**src/rtl/dna_port_responder_pkg.sv**
```systemverilog
// Shared constants for DNA_PORT readers and responders so both ends agree on
// identifier width, simulation identifier value and bit counter width.
package dna_port_responder_pkg;

  localparam int              DNA_ID_WIDTH  = 57;
  localparam logic [56:0]     DNA_SIM_VALUE = 57'h12345678_9ABCDE;
  localparam int              DNA_CNT_WIDTH = $clog2(DNA_ID_WIDTH + 1);

  typedef enum logic {
    ST_EMPTY  = 1'b0,
    ST_LOADED = 1'b1
  } dna_state_e;

endpackage

```
**src/rtl/dna_port_responder_sync_bit_edge.sv**
```systemverilog
// Synchronizer chain plus rising-edge detector for the slow DNA clock.
// A level already high when reset releases is never reported as an edge.
module sync_bit_edge #(
  parameter int STAGES = 2
) (
  input  logic clk_i,
  input  logic rst_i,
  input  logic d_i,
  output logic rise_o
);

  logic [STAGES-1:0] chain_q;
  logic [STAGES-1:0] fill_q;
  logic              prev_q;
  logic              armed_q;

  // fill_q marks when chain_q holds real samples; arming needs a genuine low first
  always_ff @(posedge clk_i or posedge rst_i) begin
    if (rst_i) begin
      chain_q <= '0;
      fill_q  <= '0;
      prev_q  <= 1'b0;
      armed_q <= 1'b0;
    end else begin
      chain_q <= {chain_q[STAGES-2:0], d_i};
      fill_q  <= {fill_q[STAGES-2:0], 1'b1};
      prev_q  <= chain_q[STAGES-1];
      armed_q <= armed_q | (fill_q[STAGES-1] & ~chain_q[STAGES-1]);
    end
  end

  assign rise_o = armed_q & chain_q[STAGES-1] & ~prev_q;

endmodule

```
**src/rtl/dna_port_responder.sv**
```systemverilog
// Single-clock emulation of the DNA_PORT identifier shift register, responding
// to an oversampled READ/SHIFT/CLK/DIN reader and presenting DOUT like the primitive.
module dna_port_responder
  import dna_port_responder_pkg::*;
#(
  parameter int                  ID_WIDTH    = DNA_ID_WIDTH,
  parameter logic [ID_WIDTH-1:0] ID_VALUE    = DNA_SIM_VALUE,
  parameter int                  SYNC_STAGES = 2
) (
  input  logic                             clk_i,
  input  logic                             rst_i,
  input  logic                             dna_clk_i,
  input  logic                             dna_read_i,
  input  logic                             dna_shift_i,
  input  logic                             dna_din_i,
  output logic                             dna_dout_o,
  output logic [$clog2(ID_WIDTH+1)-1:0]    bit_count_o,
  output logic                             readout_done_o,
  output logic                             loaded_o
);

  localparam int                CW      = $clog2(ID_WIDTH + 1);
  localparam logic [CW-1:0]     CNT_MAX = CW'(ID_WIDTH);

  logic [2:0] ctl_in;
  logic [2:0] ctl_s;
  logic       rise;

  assign ctl_in = {dna_din_i, dna_shift_i, dna_read_i};

  sync_bit_edge #(.STAGES(SYNC_STAGES)) u_clk_edge (
    .clk_i  (clk_i),
    .rst_i  (rst_i),
    .d_i    (dna_clk_i),
    .rise_o (rise)
  );

  // Same depth as the clock chain so read/shift/din line up with the detected edge
  for (genvar gi = 0; gi < 3; gi++) begin : g_ctl_sync
    logic [SYNC_STAGES-1:0] chain_q;
    always_ff @(posedge clk_i or posedge rst_i) begin
      if (rst_i) chain_q <= '0;
      else       chain_q <= {chain_q[SYNC_STAGES-2:0], ctl_in[gi]};
    end
    assign ctl_s[gi] = chain_q[SYNC_STAGES-1];
  end

  dna_state_e          state_q, state_d;
  logic [ID_WIDTH-1:0] shreg_q, shreg_d;
  logic [CW-1:0]       cnt_q, cnt_d;
  logic                done_q, done_d;
  logic                dout_q;

  always_ff @(posedge clk_i or posedge rst_i) begin
    if (rst_i) begin
      state_q <= ST_EMPTY;
      shreg_q <= '0;
      cnt_q   <= '0;
      done_q  <= 1'b0;
      dout_q  <= 1'b0;
    end else begin
      state_q <= state_d;
      shreg_q <= shreg_d;
      cnt_q   <= cnt_d;
      done_q  <= done_d;
      dout_q  <= shreg_q[ID_WIDTH-1];
    end
  end

  always_comb begin
    state_d = state_q;
    shreg_d = shreg_q;
    cnt_d   = cnt_q;
    done_d  = 1'b0;
    if (rise) begin
      if (ctl_s[0]) begin
        shreg_d = ID_VALUE;
        cnt_d   = '0;
        state_d = ST_LOADED;
      end else if (ctl_s[1]) begin
        shreg_d = {shreg_q[ID_WIDTH-2:0], ctl_s[2]};
        // Saturate at full width; the done pulse fires only on the final step
        if (cnt_q != CNT_MAX) begin
          cnt_d  = cnt_q + 1'b1;
          done_d = (cnt_q == CNT_MAX - 1'b1);
        end
      end
    end
  end

  assign dna_dout_o     = dout_q;
  assign bit_count_o    = cnt_q;
  assign readout_done_o = done_q;
  assign loaded_o       = (state_q == ST_LOADED);

endmodule

```
**config.mk**
```make
export PLATFORM = ihp-sg13g2
export DESIGN_NAME = dna_port_responder
export DESIGN_NICKNAME = d
export VERILOG_FILES = /design/src/rtl/dna_port_responder_pkg.sv /design/src/rtl/dna_port_responder_sync_bit_edge.sv /design/src/rtl/dna_port_responder.sv
export SDC_FILE = /design/constraint.sdc
export NUM_CORES = 1
export LEC_CHECK = 0
export ABC_AREA = 1
export BUFFER_PORTS_ARGS = -buffer_cell sg13g2_buf_2
export CORE_ASPECT_RATIO = 0.9
export CORE_UTILIZATION = 33
export DETAILED_ROUTE_END_ITERATION = 7
export MAX_ROUTING_LAYER = Metal4
export PLACE_DENSITY_LB_ADDON = 0.2
export SETUP_SLACK_MARGIN = 0.15
export SLEW_MARGIN = 20
export SYNTH_ARGS = -nofsm -noshare
export SYNTH_HDL_FRONTEND = slang
export SYNTH_SLANG_ARGS = --single-unit
export TNS_END_PERCENT = 50
```
**constraint.sdc**
```tcl
create_clock -name clk_i -period 1.9 [get_ports clk_i]
set_input_delay 0.19 -clock clk_i [delete_from_list [all_inputs] [get_ports clk_i]]
set_output_delay 0.19 -clock clk_i [all_outputs]
set_load 0.03 [all_outputs]
```
**ihp-sg13g2_excerpts/config.mk**
```make
# Excerpt of ihp-sg13g2/config.mk
# A value set with ?= is a default, which the design's own settings replace.
export DONT_USE_CELLS += \
sg13g2_lgcp_1 \
sg13g2_sighold \
sg13g2_slgcp_1 \
sg13g2_dfrbp_2
export CORE_MARGIN ?= 17.5
export PLACE_DENSITY ?= 0.65
export MIN_ROUTING_LAYER    ?= Metal2
export MAX_ROUTING_LAYER    ?= Metal5
```
**ihp-sg13g2_excerpts/tech.lef**
```lef
# Excerpt of ihp-sg13g2/lef/sg13g2_tech.lef
LAYER Metal2
  TYPE ROUTING ;
  DIRECTION VERTICAL ;
  PITCH 0.48 ;
  WIDTH 0.20 ;
END Metal2
LAYER Metal3
  TYPE ROUTING ;
  DIRECTION HORIZONTAL ;
  PITCH 0.42 ;
  WIDTH 0.20 ;
END Metal3
LAYER Metal4
  TYPE ROUTING ;
  DIRECTION VERTICAL ;
  PITCH 0.48 ;
  WIDTH 0.20 ;
END Metal4
LAYER Metal5
  TYPE ROUTING ;
  DIRECTION HORIZONTAL ;
  PITCH 0.42 ;
  WIDTH 0.20 ;
END Metal5
# Excerpt of ihp-sg13g2/lef/sg13g2_stdcell.lef
SITE CoreSite
  CLASS CORE ;
  SIZE 0.48 BY 3.78 ;
END CoreSite
```
**ihp-sg13g2_excerpts/setRC.tcl**
```tcl
# Excerpt of ihp-sg13g2/setRC.tcl
# Resistance in kohm and capacitance in pF, per um of wire. Final timing uses extracted values instead.
set_layer_rc -layer Metal2 -resistance 2.53519E-03 -capacitance 1.69121E-04
set_layer_rc -layer Metal3 -resistance 1.54329E-03 -capacitance 1.82832E-04
set_layer_rc -layer Metal4 -resistance 6.31424E-04 -capacitance 1.66454E-04
set_layer_rc -layer Metal5 -resistance 6.84051E-04 -capacitance 8.57431E-05
set_wire_rc -signal -resistance 2.07259E-03 -capacitance 1.73072E-04
set_wire_rc -clock -resistance 2.48603E-03 -capacitance 1.44812E-04
```
**ihp-sg13g2_excerpts/cells.lib**
```liberty
/* An excerpt, not the whole library; the values are those that the flow read. It holds, for a
   selection of cell families, the type with the most instances after synthesis of the first run.
   Some cells of the worst setup path after layout of the first run are included. Delay tables are
   given for some arcs of that path, cut to the rows and columns near its slews and loads. Other
   cells, attributes and tables are omitted. */
/* ihp-sg13g2/lib/sg13g2_stdcell_typ_1p20V_25C.lib */
library (sg13g2_stdcell_typ_1p20V_25C) {
  delay_model : table_lookup;
  capacitive_load_unit (1,pf);
  leakage_power_unit : "1pW";
  time_unit : "1ns";
  voltage_unit : "1V";
  input_threshold_pct_fall : 50;
  input_threshold_pct_rise : 50;
  nom_temperature : 25;
  nom_voltage : 1.2;
  output_threshold_pct_fall : 50;
  output_threshold_pct_rise : 50;
  slew_lower_threshold_pct_fall : 20;
  slew_lower_threshold_pct_rise : 20;
  slew_upper_threshold_pct_fall : 80;
  slew_upper_threshold_pct_rise : 80;
  operating_conditions (sg13g2_stdcell_typ_1p20V_25C) {
    process : 1;
    temperature : 25;
    voltage : 1.2;
  }
  lu_table_template (TIMING_DELAY_7x7ds1) {
    variable_1 : input_net_transition;
    variable_2 : total_output_net_capacitance;
  }
  cell (sg13g2_buf_1) {
    area : 7.2576;
    cell_leakage_power : 110.317;
    pin (X) {
      direction : "output";
      function : "A";
      timing () {
        related_pin : "A";
        timing_sense : positive_unate;
        timing_type : combinational;
        cell_rise (TIMING_DELAY_7x7ds1) {
          index_1 ("0.0186, 0.0966, 0.174, 0.3294");
          index_2 ("0.039, 0.0648, 0.108");
          values ( \
            "0.158891, 0.230819, 0.350969", \
            "0.192875, 0.26469, 0.385024", \
            "0.214343, 0.286279, 0.406452", \
            "0.246186, 0.317797, 0.437829" \
          );
        }
      }
    }
    pin (A) {
      direction : "input";
      capacitance : 0.00226339;
    }
  }
  cell (sg13g2_dfrbpq_1) {
    area : 48.9888;
    cell_leakage_power : 510.516;
    pin (Q) {
      direction : "output";
      function : "IQ";
      timing () {
        related_pin : "CLK";
        timing_sense : non_unate;
        timing_type : rising_edge;
        cell_rise (TIMING_DELAY_7x7ds1) {
          index_1 ("0.0186, 0.0966");
          index_2 ("0.001, 0.0234, 0.039");
          values ( \
            "0.156312, 0.221556, 0.264872", \
            "0.193883, 0.259702, 0.303134" \
          );
        }
      }
    }
    pin (CLK) {
      direction : "input";
      capacitance : 0.00276968;
    }
    pin (D) {
      direction : "input";
      capacitance : 0.00141962;
    }
    pin (RESET_B) {
      direction : "input";
      capacitance : 0.00508666;
    }
    ff (IQ,IQN) {
      clear : "RESET_B'";
      clocked_on : "CLK";
      next_state : "D";
    }
  }
  cell (sg13g2_inv_1) {
    area : 5.4432;
    cell_leakage_power : 63.0032;
    pin (Y) {
      direction : "output";
      function : "!(A)";
    }
    pin (A) {
      direction : "input";
      capacitance : 0.00286745;
    }
  }
  cell (sg13g2_nand2_1) {
    area : 7.2576;
    cell_leakage_power : 81.2456;
    pin (Y) {
      direction : "output";
      function : "!(A*B)";
    }
    pin (A) {
      direction : "input";
      capacitance : 0.00288593;
    }
    pin (B) {
      direction : "input";
      capacitance : 0.00297812;
    }
  }
  cell (sg13g2_nand3_1) {
    area : 9.072;
    pin (Y) {
      direction : "output";
      function : "!(A*B*C)";
      timing () {
        related_pin : "C";
        timing_sense : negative_unate;
        timing_type : combinational;
        cell_fall (TIMING_DELAY_7x7ds1) {
          index_1 ("0.0186, 0.0966, 0.174");
          index_2 ("0.001, 0.0234");
          values ( \
            "0.0571511, 0.192513", \
            "0.0828929, 0.223763", \
            "0.099889, 0.250183" \
          );
        }
      }
    }
    pin (A) {
      direction : "input";
      capacitance : 0.00287977;
    }
    pin (B) {
      direction : "input";
      capacitance : 0.00300949;
    }
    pin (C) {
      direction : "input";
      capacitance : 0.00297917;
    }
  }
  cell (sg13g2_nor2_2) {
    area : 10.8864;
    pin (Y) {
      direction : "output";
      function : "!(A+B)";
      timing () {
        related_pin : "B";
        timing_sense : negative_unate;
        timing_type : combinational;
        cell_rise (TIMING_DELAY_7x7ds1) {
          index_1 ("0.174, 0.3294, 0.6408");
          index_2 ("0.001, 0.0234");
          values ( \
            "0.062146, 0.161613", \
            "0.0767924, 0.204997", \
            "0.0960221, 0.26652" \
          );
        }
      }
    }
    pin (A) {
      direction : "input";
      capacitance : 0.00580332;
    }
    pin (B) {
      direction : "input";
      capacitance : 0.00560432;
    }
  }
  cell (sg13g2_o21ai_1) {
    area : 9.072;
    cell_leakage_power : 126.64;
    pin (Y) {
      direction : "output";
      function : "!((A1+A2)*B1)";
      timing () {
        related_pin : "A2";
        timing_sense : negative_unate;
        timing_type : combinational;
        cell_fall (TIMING_DELAY_7x7ds1) {
          index_1 ("0.174, 0.3294");
          index_2 ("0.001, 0.0234");
          values ( \
            "0.0752713, 0.197652", \
            "0.0903018, 0.244209" \
          );
        }
      }
    }
    pin (A1) {
      direction : "input";
      capacitance : 0.00337155;
    }
    pin (A2) {
      direction : "input";
      capacitance : 0.0033406;
    }
    pin (B1) {
      direction : "input";
      capacitance : 0.00320963;
    }
  }
}
```
# The excerpt's cells in the synthesized netlist of the first run
# lib_cell count area_um2
set synth_cells_by_type {}
lappend synth_cells_by_type {o21ai_1 83 753.0}
lappend synth_cells_by_type {dfrbpq_1 78 3821.1}
lappend synth_cells_by_type {inv_1 50 272.2}
lappend synth_cells_by_type {nand2_1 45 326.6}
lappend synth_cells_by_type {nand3_1 7 63.5}
lappend synth_cells_by_type {buf_1 7 50.8}
lappend synth_cells_by_type {nor2_2 2 21.8}
lappend synth_cells_by_type {{types not in the excerpt (12)} 24 243.0}
lappend synth_cells_by_type {total 296 5552.0}

# Worst setup path after layout of the first run, arc by arc
# With extracted wires. A load is pins plus wire; the timer also models wire resistance, so a delay can differ from the table's value at that load.
dict set report layout_launch {
  path_kind {flip-flop to flip-flop}
  launch_clk_at_ns 0.3270
}
# lib_cell pins edges wire_delay_in_ns in_slew_ns fanout output_load_pF cell_delay_ns
set layout_path_arcs {}
lappend layout_path_arcs {dfrbpq_1 {CLK -> Q} {rise -> rise} 0.0000 0.0320 2 0.0088 0.1856}
lappend layout_path_arcs {nand3_1 {C -> Y} {rise -> fall} 0.0001 0.0457 3 0.0198 0.1810}
lappend layout_path_arcs {nor2_2 {B -> Y} {fall -> rise} 0.0004 0.1812 2 0.0078 0.0935}
lappend layout_path_arcs {buf_1 {A -> X} {rise -> rise} 0.0001 0.0747 8 0.0511 0.2167}
lappend layout_path_arcs {buf_1 {A -> X} {rise -> rise} 0.0004 0.2127 8 0.0449 0.2382}
lappend layout_path_arcs {buf_1 {A -> X} {rise -> rise} 0.0002 0.1882 8 0.0427 0.2269}
lappend layout_path_arcs {o21ai_1 {A2 -> Y} {rise -> fall} 0.0014 0.1796 1 0.0049 0.0972}
dict set report layout_path_end {
  arrival_ns 1.5686
  required_ns 2.1034
  path_slack_ns 0.5348
}

==> results of run 1 <==
==> worst register-to-register path, delay by kind of cell, from the launching register on <==
family,cells,stage delay [ns]
compound gates,1,0.10
simple gates,2,0.27
buf+inv,3,0.69
flops,1,0.19
==> Yosys cell counts <==
library cell / n / area, sq um
nor2_1: 3 / 21.77
nor2_2: 2 / 21.77
tiehi: 1 / 7.258
nand2_1: 45 / 326.6
a22oi_1: 3 / 32.55
a21oi_1: 2 / 18.14
xor2_1: 1 / 14.52
buf_2: 4 / 36.29
inv_1: 50 / 272.2
nor3_1: 1 / 9.072
nand3_1: 7 / 63.50
o21ai_1: 83 / 753.0
buf_4: 3 / 43.55
a21o_1: 1 / 12.70
buf_1: 7 / 50.80
nand2b_1: 3 / 27.22
nor2b_1: 1 / 9.072
dfrbpq_1: 78 / 3821
nand2_2: 1 / 10.89
==> metal layers <==
metal	GRT usage, %	up-vias	wire length, microns
Metal1	-	1133	-
Metal3	8.024	12	4045
Metal2	10.90	925	4326
Metal5	-	-	0
Metal4	0.06783	0	76
==> area by class of cell <==
class / count / share of cell area (%)
clock buffer: 17 / 6.234
clock inverter: 2 / 0.1732
sequential: 78 / 60.78
timing repair buffer: 55 / 7.330
multi-input combinational: 153 / 21.01
tie: 1 / 0.1154
inverter: 50 / 4.358
==> sequential cells by signal, summed over array words and instances, names as in the netlist <==
signal and count:
g_ctl_sync.chain_q 6, bit_count_o 6, dna_dout_o 1, loaded_o 1
readout_done_o 1, u_clk_edge.chain_q 2, u_clk_edge.prev_q 1, u_clk_edge.fill_q 2
shreg_q 57, u_clk_edge.armed_q 1
==> path summary, 6_finish.rpt <==
| kind | startpoint | to |
|---|---|---|
| setup / recovery | u_clk_edge.armed_q$_DFF_PP0_ | shreg_q[10]$_DFFE_PP0P_ |
| hold / removal | rst_i | shreg_q[30]$_DFFE_PP0P_ |
| setup reg to reg | u_clk_edge.armed_q$_DFF_PP0_ | shreg_q[10]$_DFFE_PP0P_ |
| hold reg to reg | u_clk_edge.chain_q[0]$_DFF_PP0_ | u_clk_edge.chain_q[1]$_DFF_PP0_ |
| max in group asynchronous | rst_i | shreg_q[11]$_DFFE_PP0P_ |
| min in group clk_i | u_clk_edge.chain_q[0]$_DFF_PP0_ | u_clk_edge.chain_q[1]$_DFF_PP0_ |
==> cell usage in the layout, fill, tap and decap left out, drive strengths merged <==
master	instances
a21oi	2
a22oi	3
dlygate4sd3	4
inv	52
nor2b	1
nor2	5
xor2	1
tiehi	1
dfrbpq	78
nor3	1
nand2	46
nand3	7
o21ai	83
a21o	1
buf	68
nand2b	3
==> power groups by stage <==
stage / sequential [mW] / clock (mW) / combinational [mW]
global route: 2.52 / 1.16 / 0.250
floorplan: 2.52 / 0 / 0.151
detailed placement: 2.53 / 0 / 0.214
CTS: 2.50 / 1.08 / 0.223
global placement: 2.52 / 0 / 0.214
finish: 2.50 / 1.06 / 0.219
==> logic make-up after synthesis <==
family                    Yosys count  share of synthesized area, %
AOI/OAI and AO/OA                  89                         14.70
xor gates and xnor gates            1                        0.2614
buffers and inverters              64                         7.255
other                               1                        0.1307
and+or+nand+nor                    63                         8.824
DFF                                78                         68.82
==> stage by stage <==
step	hold WS, ns	instance area (sq um)	utilization (%)
5_1_grt	0.1010	6287	38.13
3_5_place_dp	0.1842	5819	35.29
4_1_cts	0.1166	6287	38.13
6_report	0.1269	6287	38.13
2_1_floorplan	0.1836	5554	-
3_3_place_gp	0.1841	5819	35.29
==> timing repair <==
item / CTS / global route
hold buffers: 4 / 0
endpoints found under the setup margin: 0 / 0
setup buffers: 0 / 0
hold endpoints to repair: 4 / 0
==> results by group, run 1 <==
Yosys
  • Share of the yosys chip area belonging to registers: between 60% and 70%
  • Post-Synthesis Cells: 296
  • Library cells used by synthesis: 19
  • Synth Register Bits: 78
  • Mean area per synthesized cell: 18.76 sq um
  • Syn Std Cell Area: 0.005552 sq mm
  • Post-synthesis net count: 302
  • Synth Warn #: 1

STA
  • Unrepaired setup endpoints after global routing: false
  • Clock skew: 0.004315 ns
  • Slew @ Worst Pin: approximately 0.23 ns
  • Setup TNS: 0 ns
  • Max-fanout violation count: 1
  • Final setup vio count: 0
  • F_max: 732.5 MHz
  • Slew headroom: 90.89%
  • Tcrit/Tclk final: 71.85%
  • Slew Viols, Final: 0
  • Minimum clock period: 1.365 ns
  • Hold Violations, Final: 0
  • Worst setup margin: 0.5348 ns

Cells and area
  • Layout net count: roughly 360
  • Area growth from synthesis to final layout: 13.24%
  • Area of the multi-input gates: 0.001321 sq mm
  • Sequential cell area: approximately 0.0038 sq mm
  • # fillers: 1,031
  • Non-filler cells, final: ~360
  • Share of post-route cells with drive strength above 1: 9.831%
  • Ant. Diodes: 0

CTS
  • CTS clk-pin slew, worst paths: 0.03 ns
  • Clk root buf: buf_4
  • Post-CTS Resized: 0
  • CTS tree: done
  • Sink Count: 78
  • Clock tree buffer depth: 2
  • Total CTS buffers: 17
  • H-tree depth: 4
  • Clock Latency Late Sink: 0.33 ns

Routing
  • Antenna-violating nets left: 0
  • Routed vias/inst: 5.815
  • Routed WL: 8448 microns
  • DRC viols: 0
  • Initial drt markers: approximately 100
  • Routed len/inst: 23.73 microns
  • Via count: 2,070
  • TritonRoute pass-1 iters: 4

Worst setup path
  • R2r setup slk: 0.53 ns
  • Critical path depth: 6
  • Required @ worst endpoint: around 2.1 ns
  • Cell mode on critical path: buf_1
  • Critical-path cell list: nand3_1 -> nor2_2 -> buf_1 -> buf_1 -> buf_1 -> o21ai_1
  • Max incr delay on CP: between 0.2 and 0.25 ns
  • CP startpoint kind: register
  • Crit path max fanout: 8
  • R2R depth: 6
  • Top delay family on crit path: buffers and inverters
  • Worst path slowest cell: buf_1
  • Kind of critical path: reg -> reg
  • Crit path buf inv count: 3
  • Worst EP arrival: 1.57 ns
  • Critical path endpoint category: register

Status
  • Outcome: complete, but fails checks
  • Failing checks: max-fanout violations

Place
  • Dpl cells: about 330
  • Final HPWL DP: roughly 6000 microns
  • PortBufs: 14
  • Place WS: 0.5260 ns
  • GPL Wtd Cong: around 0.53

Pwr
  • Switch share: 16.08%
  • PD cells: 600.7 mW/mm^2
  • Internal power: 3.169 mW
  • P_leak: 667.4 nW
  • Clk network pwr share: 27.9%
  • Peak VDD IR: 0.007924 V
  • Sequential share of power: 66.3%
  • Design Power: 3.777 mW
  • Sw power: between 0.6 and 0.7 mW
  • Logic pwr share: 5.8%

Floorplan
  • Core area: 0.01649 sq mm
  • Well Taps: 0
  • Die X-Extent: 171.7 microns
  • Die Area: 0.02714 sq mm
  • Row count: 32
  • Starting Density: 33.67%
  • # IOs: 15
  • Die Span Y: 158.1 microns

Run
  • Max Cap Viol: 0

GRT
  • Vias in the first global route: 2,268
  • First-pass GRT wire length: 14,070 microns
  • Initial antenna violation count: 0
  • Total track usage: about 6.5%
  • Pin count of the biggest net entering global routing: 17
  • GR Overflow Total: 0

Worst hold path
  • Hold crit path type: in -> async
(Power assumes the default switching activity.)
==> run 2: changes to the inputs <==
--- a/config.mk
+++ b/config.mk
@@ -5,7 +5,7 @@
 export SDC_FILE = /design/constraint.sdc
 export NUM_CORES = 1
 export LEC_CHECK = 0
-export ABC_AREA = 1
+export ABC_AREA = 0
 export BUFFER_PORTS_ARGS = -buffer_cell sg13g2_buf_2
 export CORE_ASPECT_RATIO = 0.9
 export CORE_UTILIZATION = 33
==> constraint.sdc (replaced) <==
create_clock -name clk_i -period 1.37 [get_ports clk_i]
set_input_delay 0.137 -clock clk_i [delete_from_list [all_inputs] [get_ports clk_i]]
set_output_delay 0.137 -clock clk_i [all_outputs]
set_load 0.03 [all_outputs]
==> run 2 against run 1 <==
Net effect:
- the flow still finishes with violations (max-fanout violations)
- combinational power rose by 47%
- critical path depth did not move
- routed wire length shrank 0.72%
- critical endpoint is now bit_count_o[1]$_DFFE_PP0P_
- clock power is 130% higher
==> results by group, run 2 <==
CTS
  • H-tree depth: 4 (unchanged)
  • CTS tree: done
  • Clock tree buffer depth: 2 (unchanged)
  • Sink Count: 78 (unchanged)
  • Total CTS buffers: 17 (unchanged)
  • Clk root buf: buf_8
  • CTS clk-pin slew, worst paths: 0.03 ns (about the same)
  • Clock Latency Late Sink: 0.29 ns (-0.04 ns)

STA
  • Worst setup margin: 0.2903 ns (-0.2445 ns)
  • Slew headroom: 89.29% (-1.6 points)
  • Tcrit/Tclk final: 78.81% (+7.0 points)
  • F_max: 926.2 MHz (+26%)
  • Clock skew: 0.003841 ns (-0.0004744 ns)
  • Max-fanout violation count: 1 (unchanged)
  • WHS: 0.1233 ns (-0.003570 ns)
  • Slew @ Worst Pin: 0.2686 ns (+0.04026 ns)
  • Setup TNS: 0 ns (unchanged)
  • Minimum clock period: 1.080 ns (-0.2855 ns)
  • Hold Violations, Final: 0 (unchanged)
  • Slew Viols, Final: 0 (unchanged)
  • Final setup vio count: 0 (unchanged)
  • Unrepaired setup endpoints after global routing: false

Yosys
  • Top post-synthesis cells by area: dfrbpq_1, nand2_1, a21o_1
  • Synth Register Bits: 78 (unchanged)
  • Dominant cell by count in the synthesized netlist: dfrbpq_1
  • Share of the yosys chip area belonging to registers: 65.67% (-3.2 points)
  • Commonest cells post-synth: dfrbpq_1, nand2_1, a21o_1, and2_1, nand3_1
  • Library cells used by synthesis: 27 (+8)
  • Post-synthesis net count: 291 (-3.6%)
  • Share of the synthesized area in the top cell type: 65.67% (-3.2 points)
  • Primary FF master, synth: dfrbpq_1
  • Leading area contributor after synthesis: dfrbpq_1
  • Synth Warn #: 1 (unchanged)
  • Syn Std Cell Area: 0.005819 sq mm (+4.8%)
  • Mean area per synthesized cell: 20.42 sq um (+8.8%)
  • Post-Synthesis Cells: 285 (-3.7%)

Cells and area
  • Most frequent cells in the layout: dfrbpq_1, nand2_1, and2_1, a21o_1
  • Max FFs per register: 57 (unchanged)
  • Non-filler cells, final: 345 (-3.1%)
  • Final core utilization: 40.80% (+2.7 points)
  • Biggest register: shreg_q
  • Finished Cell Area: 0.006893 sq mm (+9.6%)
  • Commonest non-fill, non-tap cell in the layout: dfrbpq_1
  • Layout net count: 351 (-3.0%)
  • Ant. Diodes: 0 (unchanged)
  • Share of post-route cells with drive strength above 1: 14.20% (+4.4 points)
  • Area growth from synthesis to final layout: 18.46%

Routing
  • TritonRoute pass-1 iters: 4 (unchanged)
  • Routed vias/inst: 5.878 (+1.1%)
  • DRC viols: 0 (unchanged)
  • Routed WL: 8387 microns (-0.72%)
  • Via count: 2,028 (-2.0%)
  • Antenna-violating nets left: 0 (unchanged)
  • Initial drt markers: 67 (-34%)
  • Routed len/inst: 24.31 microns (+2.4%)

Worst setup path
  • Required @ worst endpoint: 1.55 ns (-0.55 ns)
  • Critical path endpoint category: register
  • Worst EP arrival: 1.25 ns (-0.32 ns)
  • CP startpoint kind: register
  • Kind of critical path: reg -> reg
  • Crit path max fanout: 5 (-3)

GRT
  • Total track usage: 6.104% (-0.38 points)
  • Vias in the first global route: 2,313 (+2.0%)
  • Pin count of the biggest net entering global routing: 17 (unchanged)
  • Initial antenna violation count: 0 (unchanged)
  • First-pass GRT wire length: 14,160 microns (+0.62%)
  • GR Overflow Total: 0 (unchanged)

Floorplan
  • Well Taps: 0 (unchanged)
  • Die X-Extent: 175.0 microns (+1.9%)
  • # IOs: 15 (unchanged)
  • Die Area: 0.02817 sq mm (+3.8%)
  • Starting Density: 34.44% (+0.77 points)
  • Die Span Y: 161.0 microns (+1.8%)
  • Core area: 0.01690 sq mm (+2.5%)
  • Row count: 32 (unchanged)

Status
  • Outcome: complete, but fails checks
  • Failing checks: max-fanout violations

Pwr
  • PD cells: 916.2 mW/mm^2 (+53%)
  • Peak VDD IR: 0.005096 V (-36%)
  • P_leak: 676.2 nW (+1.3%)
  • Design Power: 6.316 mW (+67%)

Place
  • Final HPWL DP: 5903 microns (+1.3%)
  • Placement Cell Area: 0.006046 sq mm (+3.9%)
  • Place WS: 0.1861 ns (-0.3400 ns)
  • Dpl cells: 320 (-3.9%)
  • GPL Wtd Cong: 0.5585 (+4.7%)
  • PortBufs: 14 (unchanged)

Run
  • Max Cap Viol: 0 (unchanged)

Worst hold path
  • Hold crit path type: in -> async
-- run 2: cell count changes in the layout (fill, tap and decap cells not counted), sizes merged, moves of 2 or more --
| cell | delta |
|---|---|
| a21o | +28 |
| buf | +2 |
| nand3 | +20 |
| inv | -36 |
| nor3 | +2 |
| nand3b | +3 |
| nand2 | +9 |
| a21oi | -2 |
| o21ai | -75 |
| a221oi | +2 |
| nor2 | -2 |
| and2 | +29 |
| or2 | +5 |
-- run 2: kinds of logic after synthesis --
family / share of synthesized area (%)
buffers and inverters: 5.613
flip-flops: 65.67
other: 0.1247
multiplexers: 0.3118
AO/OA/AOI/OAI: 8.822
AND/OR/NAND/NOR: 19.46
-- run 2: repair_timing --
| item | 4_1_cts | 5_1_grt |
|---|---|---|
| setup buffers | 0 | 2 |
| setup endpoints to repair | 0 | 50 |
| endpoints found under the hold margin | 4 | 0 |
| gates resized for setup | 0 | 0 |
| hold buffers | 4 | 0 |
-- run 2: layout make-up --
cell class,count,area (sq um)
clock buffers,17,749.3
clock inverters,2,10.89
fillers,1005,10000
inverters,14,78.02
multi-input cells,176,1664
flip-flops and latches,78,3821
tie cells,1,7.258
repair buffers,57,562.5
-- run 2: power breakdown --
group	internal (mW)	total (mW)	switching, mW
Combinational	0.162	0.322	0.160
Sequential	3.42	3.52	0.0950
Clock	1.75	2.48	0.729
-- run 2: per-layer routing --
metal   share of wire, %  global-route usage [%]  wire [microns]  vias to the layer above
Metal5                 0                       -               0                        -
Metal1                 -                       -               -                     1125
Metal2                50                   9.670            4171                      893
Metal3                50                   8.035            4168                       10
Metal4              0.56                       0              47                        0
-- run 2: critical path, cell delays in order (launching register included) --
cell	delay, ns
dfrbpq_1	0.19
nand3b_1	0.09
buf_4	0.10
buf_1	0.08
nand3b_1	0.23
nor4_1	0.18
a21o_1	0.10
-- run 2: final timing paths --
check / cells past startpoint / slack [ns] / start / endpoint
max in group asynchronous: 4 / 0.80 / rst_i / shreg_q[26]$_DFFE_PP0P_
worst max register to register: 6 / 0.29 / u_clk_edge.chain_q[1]$_DFF_PP0_ / bit_count_o[1]$_DFFE_PP0P_
min in group clk_i: 0 / 0.19 / u_clk_edge.fill_q[0]$_DFF_PP0_ / u_clk_edge.fill_q[1]$_DFF_PP0_
worst max-delay path: 6 / 0.29 / u_clk_edge.chain_q[1]$_DFF_PP0_ / bit_count_o[1]$_DFFE_PP0P_
worst min-delay path: 2 / 0.12 / rst_i / shreg_q[6]$_DFFE_PP0P_
worst min register to register: 0 / 0.19 / u_clk_edge.fill_q[0]$_DFF_PP0_ / u_clk_edge.fill_q[1]$_DFF_PP0_
